## src/rtl/i2s_tx_serializer_pkg.sv

```systemverilog
// Shared I2S framing constants and FSM encoding for the codec transmit/receive paths.
// Slot/frame geometry is fixed by the codec: 64 bclk per lrclk frame, two 32-bit slots.
package i2s_tx_serializer_pkg;

    localparam int I2S_SLOT_BITS  = 32;
    localparam int BCLK_PER_FRAME = 64;
    localparam int CNT_W          = 5;

    typedef enum logic [1:0] {
        ST_SYNC  = 2'd0,
        ST_LEFT  = 2'd1,
        ST_RIGHT = 2'd2
    } i2s_state_t;

endpackage

```

## src/rtl/i2s_tx_serializer.sv

```systemverilog
// I2S DAC serializer: one-pair holding buffer feeding an MSB-first shifter, slaved to bclk/lrclk.
// Latency: MSB driven on the posedge detecting the lrclk edge; accepts when the buffer is empty.
module i2s_tx_serializer
    import i2s_tx_serializer_pkg::*;
#(
    parameter int BITSIZE = 16
) (
    input  logic               bclk,
    input  logic               resetn,
    input  logic               enable,
    input  logic               lrclk,
    input  logic [BITSIZE-1:0] in_left,
    input  logic [BITSIZE-1:0] in_right,
    input  logic               in_valid,
    output logic               in_ready,
    output logic               dacdat,
    output logic               underrun,
    output logic               frame_start
);

    generate
        if (!(BITSIZE == 16 || BITSIZE == 24)) begin : g_bad_bitsize
            $error("i2s_tx_serializer: BITSIZE must be 16 or 24");
        end
        if (2 * I2S_SLOT_BITS != BCLK_PER_FRAME) begin : g_bad_frame
            $error("i2s_tx_serializer: frame must hold exactly two slots");
        end
    endgenerate

    localparam logic [CNT_W-1:0] CNT_MAX = CNT_W'(BITSIZE);

    i2s_state_t         state_q, state_d;
    logic               lr_q;
    logic               fall, rise, accept;

    logic               buf_full_q, buf_full_d;
    logic [BITSIZE-1:0] buf_l_q, buf_l_d;
    logic [BITSIZE-1:0] buf_r_q, buf_r_d;
    logic [BITSIZE-1:0] right_q, right_d;
    logic [BITSIZE-1:0] shift_q, shift_d;
    logic [CNT_W-1:0]   cnt_q, cnt_d;

    logic               bit_d;
    logic               dacdat_d, underrun_d, frame_start_d;

    assign fall     = lr_q & ~lrclk;
    assign rise     = ~lr_q & lrclk;
    assign in_ready = ~buf_full_q;
    assign accept   = in_valid & ~buf_full_q;

    always_ff @(posedge bclk or negedge resetn) begin
        if (!resetn) begin
            state_q <= ST_SYNC;
        end else begin
            state_q <= state_d;
        end
    end

    always_comb begin
        state_d       = state_q;
        buf_full_d    = buf_full_q;
        buf_l_d       = buf_l_q;
        buf_r_d       = buf_r_q;
        right_d       = right_q;
        shift_d       = shift_q;
        cnt_d         = cnt_q;
        bit_d         = 1'b0;
        underrun_d    = 1'b0;
        frame_start_d = 1'b0;

        if (fall) begin
            state_d       = ST_LEFT;
            frame_start_d = 1'b1;
            cnt_d         = CNT_W'(1);
            if (buf_full_q) begin
                bit_d      = buf_l_q[BITSIZE-1];
                shift_d    = {buf_l_q[BITSIZE-2:0], 1'b0};
                right_d    = buf_r_q;
                buf_full_d = 1'b0;
            end else begin
                shift_d    = '0;
                right_d    = '0;
                underrun_d = 1'b1;
            end
        end else if (rise && state_q != ST_SYNC) begin
            state_d = ST_RIGHT;
            bit_d   = right_q[BITSIZE-1];
            shift_d = {right_q[BITSIZE-2:0], 1'b0};
            cnt_d   = CNT_W'(1);
        end else if (cnt_q < CNT_MAX) begin
            bit_d   = shift_q[BITSIZE-1];
            shift_d = {shift_q[BITSIZE-2:0], 1'b0};
            cnt_d   = cnt_q + CNT_W'(1);
        end

        // A pair accepted on the same cycle as a fall is held for the next frame.
        if (accept) begin
            buf_full_d = 1'b1;
            buf_l_d    = in_left;
            buf_r_d    = in_right;
        end

        dacdat_d = enable & (state_d != ST_SYNC) & bit_d;
    end

    always_ff @(posedge bclk or negedge resetn) begin
        if (!resetn) begin
            lr_q        <= 1'b1;
            buf_full_q  <= 1'b0;
            buf_l_q     <= '0;
            buf_r_q     <= '0;
            right_q     <= '0;
            shift_q     <= '0;
            cnt_q       <= '0;
            dacdat      <= 1'b0;
            underrun    <= 1'b0;
            frame_start <= 1'b0;
        end else begin
            lr_q        <= lrclk;
            buf_full_q  <= buf_full_d;
            buf_l_q     <= buf_l_d;
            buf_r_q     <= buf_r_d;
            right_q     <= right_d;
            shift_q     <= shift_d;
            cnt_q       <= cnt_d;
            dacdat      <= dacdat_d;
            underrun    <= underrun_d;
            frame_start <= frame_start_d;
        end
    end

endmodule
```

## config.mk

```make
export PLATFORM = asap7
export DESIGN_NAME = i2s_tx_serializer
export DESIGN_NICKNAME = d
export VERILOG_FILES = /design/src/rtl/i2s_tx_serializer_pkg.sv /design/src/rtl/i2s_tx_serializer.sv
export SDC_FILE = /design/constraint.sdc
export NUM_CORES = 1
export LEC_CHECK = 0
export ABC_AREA = 1
export BUFFER_PORTS_ARGS = -buffer_cell BUFx2_ASAP7_75t_R
export CORE_MARGIN = 0.5
export CORE_UTILIZATION = 54
export CORNER = BC
export DETAILED_ROUTE_END_ITERATION = 6
export HOLD_SLACK_MARGIN = 10.0
export PLACE_DENSITY = 0.82
export SLEW_MARGIN = 30
export SYNTH_ARGS = -nofsm -noshare
export SYNTH_HDL_FRONTEND = slang
export SYNTH_SLANG_ARGS = --single-unit
```

## constraint.sdc

```tcl
# times in ps, capacitances in fF
create_clock -name bclk -period 210 [get_ports bclk]
set_clock_uncertainty 20 [all_clocks]
set_input_delay 10.5 -clock bclk [delete_from_list [all_inputs] [get_ports bclk]]
set_output_delay 10.5 -clock bclk [all_outputs]
set_load 3 [all_outputs]
```

Word level (Yosys, flattened, before mapping) --
Index checks and enable logic that the tools add are counted.
Operators by class: bitwise gates (word level) 8, magnitude comparators 1, add/sub/neg operators 1, mux-type cells 19, reductions and logical operators 5
Operators by type and width (number):
- 16-bit two-way mux | 5
- 5-bit two-way mux | 3
- 1-bit two-way mux | 9
- 2-bit nonzero test | 3
- 5-bit by 1-bit adder with 5-bit output, second input constant | 1
- 1-bit bitwise AND | 5
- 5-bit less-than comparator, second input constant | 1
- 2-bit two-way mux | 2
- 1-bit inverter | 3
- 3-bit nonzero test | 1
- 1-bit logical AND | 1
Word-level totals: word-level logic and storage cells 45, register bits after elaboration 76, output and inout port bits 4, input port bits 37

Logic depth before layout (Yosys ltp) --
depth after elaboration 8, depth in mapped cells 6, mapped depth without buffers 5

Least setup slack after synthesis --
OpenSTA, ideal clock, no wires.
path kind flip-flop to flip-flop, start point register lr_q, end point register cnt_q[2], required time 174.8 ps, cell stages (with the launch flop) 7, clock period less this slack 205.5 ps, path slack 4.5 ps, library setup time 15.2 ps, arrival time 170.3 ps, buffers on the path 1, path through DFFASRHQNx1 > NAND2x2 > INVx2 > AOI21x1 > BUFx6f > OAI21x1 > AOI21x1
Between the ends: cells in the longest elaborated chain, start to end 5, elaborated cells on any way between the ends 7, classes of those cells mux: 2; bitwise: 3; reduce/logical: 2
RTL lines:
- start, declared | RTL line i2s_tx_serializer.sv:33 | logic lr_q;
- start signal, assigned | RTL line i2s_tx_serializer.sv:119 | lr_q <= lrclk;
- 1-bit inverter | RTL line i2s_tx_serializer.sv:47 | assign rise = ~lr_q & lrclk;
- 1-bit bitwise AND | RTL line i2s_tx_serializer.sv:47
- 1-bit logical AND | RTL line i2s_tx_serializer.sv:85 | end else if (rise && state_q != ST_SYNC) begin
- 5-bit two-way mux | RTL line i2s_tx_serializer.sv:85
- 5-bit two-way mux | RTL line i2s_tx_serializer.sv:71 | if (fall) begin
- end signal, assigned | RTL line i2s_tx_serializer.sv:125 | cnt_q <= cnt_d;
- end, declared | RTL line i2s_tx_serializer.sv:41 | logic [CNT_W-1:0] cnt_q, cnt_d;
Several ways; a longest one is shown, not always the timed one. A chain may end at the register's enable or synchronous reset.

Worst setup path in the final report --
start point register buf_full_q, end point register buf_l_q[0]
Between the ends: cells in the longest elaborated chain, start to end 2
RTL lines:
- start, declared | RTL line i2s_tx_serializer.sv:36 | logic buf_full_q, buf_full_d;
- start signal, assigned | RTL line i2s_tx_serializer.sv:120 | buf_full_q <= buf_full_d;
- 1-bit inverter | RTL line i2s_tx_serializer.sv:49 | assign accept = in_valid & ~buf_full_q;
- 1-bit bitwise AND | RTL line i2s_tx_serializer.sv:49
- end signal, assigned | RTL line i2s_tx_serializer.sv:121 | buf_l_q <= buf_l_d;
- end, declared | RTL line i2s_tx_serializer.sv:37 | logic [BITSIZE-1:0] buf_l_q, buf_l_d;
Every way passes these cells.

==> impl_metrics.ini <==
[timing]
finalWorstSetupSlack_ps = 7.00
final-setup-viol-count = 0
tightest_slew_ps = 80.7
fmax_mhz = 4930
hold_slack_ps = 12.6
hold_viol_final = 0
finalCriticalPeriod_ps = 203
tns_ps = 0
fin_crit_sh = 0.967
slew_headroom = 0.748
maxSlewViolCount = 0

[drt]
route.detailed.drc = 0
dr.pass1.iters = 4
ant_nets = 0
first_iter_violations = 94
via_per_inst = 5.90
routed_wl_mm = 1.24
vias = 4406
wl_per_cell_microns = 1.65

[yosys]
synthTopCellsByArea = DFFASRHQNx1 (52%), NOR2x1 (10%), AO21x1 (7.7%)
synth_top_area_cell = DFFASRHQNx1
synth_cell_types = 24
ys_seq_area_frac = 0.523
syn_area_sq_um = 54.4
synth_top_cell_area_share = 0.523
synth_cells = 353
ys_ff_latch = 75
synth.avg_cell_area_sq_um = 0.154
yosys_warnings = 1

[run]
maxCapViolations = 0

[place]
io_buffer_count = 40
finalWeightedCongestion = 0.538
hpwl_microns = 635
pre_cts_ws_ps = -0.0794

[global_route]
gr-usage-all-layers = 0.115
grt_pass1_vias = 3942
grt_first_pass_wirelength_mm = 1.79
gr-total-overflow = 0
grt_max_degree = 41

[power]
power_frac_seq = 0.433
p_int_mw = 1.23
fin_total_pwr_mw = 1.93
power.leakage_nw = 34.8
p_sw_mw = 0.696
ir_worst_vdd_mv = 9.26
p_per_area_nw_per_um2 = 24600
pwr-share-comb = 0.391
power.share.switching = 0.361
power_frac_clock = 0.175

[setup_path]
cp.arrival_ps = 218
worstSetupEndpointType = flip-flop
worstSetupPathType = flip-flop to flip-flop
crit_required_ps = 225
worst-path-max-fanout = 40
slowest_delay_ps = 55
cp_slowest_cell = DFFASRHQNx1
worstPathCellList = AND2x2 > BUFx6f > NOR2x1 > AO21x1 > BUFx2 > BUFx2
crit_family = flip-flops
cp-start-kind = flip-flop
cpMostUsedCell = BUFx2
crit_buf_inv = 3

[clock_network]
cts_tree = done
cts_resized = 0
htree_levels = 3
clock-sinks = 75
cts_buffers = 9
clk_pin_slew_ps = 28
clock_path_buffers = 2
cts_root_buf = BUFx2
clk_latency_ps = 48

[floorplanning]
chipWidth_microns = 11.0
initial_core_util = 0.545
rows = 37
coreArea_sq_um = 99.8
die_y_microns = 11.0
ios = 41
die_area_sq_um = 122

[min_path]
hp-class = primary input to flip-flop

[final_layout]
fin_util = 0.786
flow.area_growth_from_synthesis_pct = 44.1
nets = 707
drive_above_1_share = 0.412
antennaDiodeCount = 0

[status]
status = completed
==> repair_timing <==
item / CTS / global route
hold endpoints to repair: 137 / 34
hold buffers: 114 / 79
setup endpoints to repair: 14 / 0
setup buffers: 3 / 0
==> layer usage <==
metal | wire length [microns] | vias to the layer above | GRT usage
M7 | 0 | - | 0
M2 | 382 | 2379 | 0.240
M6 | 0 | 0 | 0
M4 | 98 | 58 | 0.0211
M3 | 706 | 275 | 0.260
M5 | 47 | 0 | 0.0368
M1 | - | 1694 | -
==> state kept, by name (all words and copies together) (netlist names) <==
signal / count
buf_l_q: 16
buf_r_q: 16
right_q: 16
shift_q: 15
cnt_q: 5
state_q: 2
buf_full_q: 1
dacdat: 1
frame_start: 1
lr_q: 1
underrun: 1
==> layout make-up <==
| cell class | count | area (sq um) |
|---|---|---|
| timing repair buffer | 252 | 19.0 |
| clock buffer | 13 | 1.41 |
| inverter | 44 | 1.95 |
| tie | 75 | 3.28 |
| tap | 74 | 2.16 |
| sequential | 75 | 28.4 |
| clock inverter | 1 | 0.0729 |
| fill | 387 | 21.4 |
| multi-input combinational | 213 | 22.1 |
==> stage by stage <==
stage / std cells / cell area [sq um]
floorplan: 427 / 57.6
global placement: 537 / 62.5
detailed placement: 537 / 62.5
CTS: 668 / 72.6
global route: 747 / 78.4
finish: 747 / 78.4
==> cells in the final DEF, fill, tap and decap left out, types with 2 or more instances in the layout <==
master,n
BUFx2,242
DFFASRHQNx1,75
TIEHIx1,75
NOR2x1,64
AO21x1,48
INVx1,42
AOI21x1,34
OAI21x1,33
NOR3x1,14
BUFx3,13
BUFx6f,6
NAND2x1,5
AND2x2,3
BUFx8,3
INVx2,2
NAND2x2,2
OA21x2,2
AND3x1,2
==> tightest hold or removal path, cell delays in order <==
cell	delay [ps]
BUFx2	10
BUFx2	12
BUFx2	12
BUFx2	12
BUFx2	12
AO21x1	14
BUFx2	12
==> kinds of logic (layout without fill, tap and decap cells) <==
logic type                count (synthesis)  in the layout  share of synthesized area
buffers and inverters                    64            310                     0.0707
and+or+nand+nor                          93             93                      0.173
xor gates and xnor gates                  1              1                    0.00295
AOI/OAI and AO/OA                       119            119                      0.230
other                                     1             75                   0.000804
DFF                                      75             75                      0.523
==> worst paths after layout <==
check                        endpoint  cells past startpoint   startpoint  slack (ps)
min in group asynchronous        lr_q                      8       resetn          19
min reg2reg                right_q[0]                      1   buf_r_q[0]          18
max in group asynchronous  right_q[2]                      9       resetn         102
max reg2reg                buf_l_q[0]                      6   buf_full_q           7
min                        buf_r_q[6]                      7  in_right[6]          13
max                        buf_l_q[0]                      6   buf_full_q           7
==> synthesized netlist by cell type (all sizes together) <==
cell type and count:
AND2 3, BUF 20, NOR2 65, NAND3 1, AO21 48, AND3 2, OAI22 1, AOI21 34
AOI22 1, TIEHI 1, OA21 2, OR4 1, DFFASRHQN 75, XOR2 1, NAND2 7, INV 44
NOR3 14, OAI21 33
==> power by group through the flow <==
| stage | Sequential, mW | Combinational, mW | Clock, mW |
|---|---|---|---|
| 2_1_floorplan | 0.832 | 0.480 | 0 |
| 3_3_place_gp | 0.841 | 0.542 | 0 |
| 3_5_place_dp | 0.845 | 0.549 | 0 |
| 4_1_cts | 0.830 | 0.674 | 0.335 |
| 5_1_grt | 0.845 | 0.786 | 0.352 |
| 6_report | 0.835 | 0.754 | 0.338 |
(Power assumes the default switching activity.)
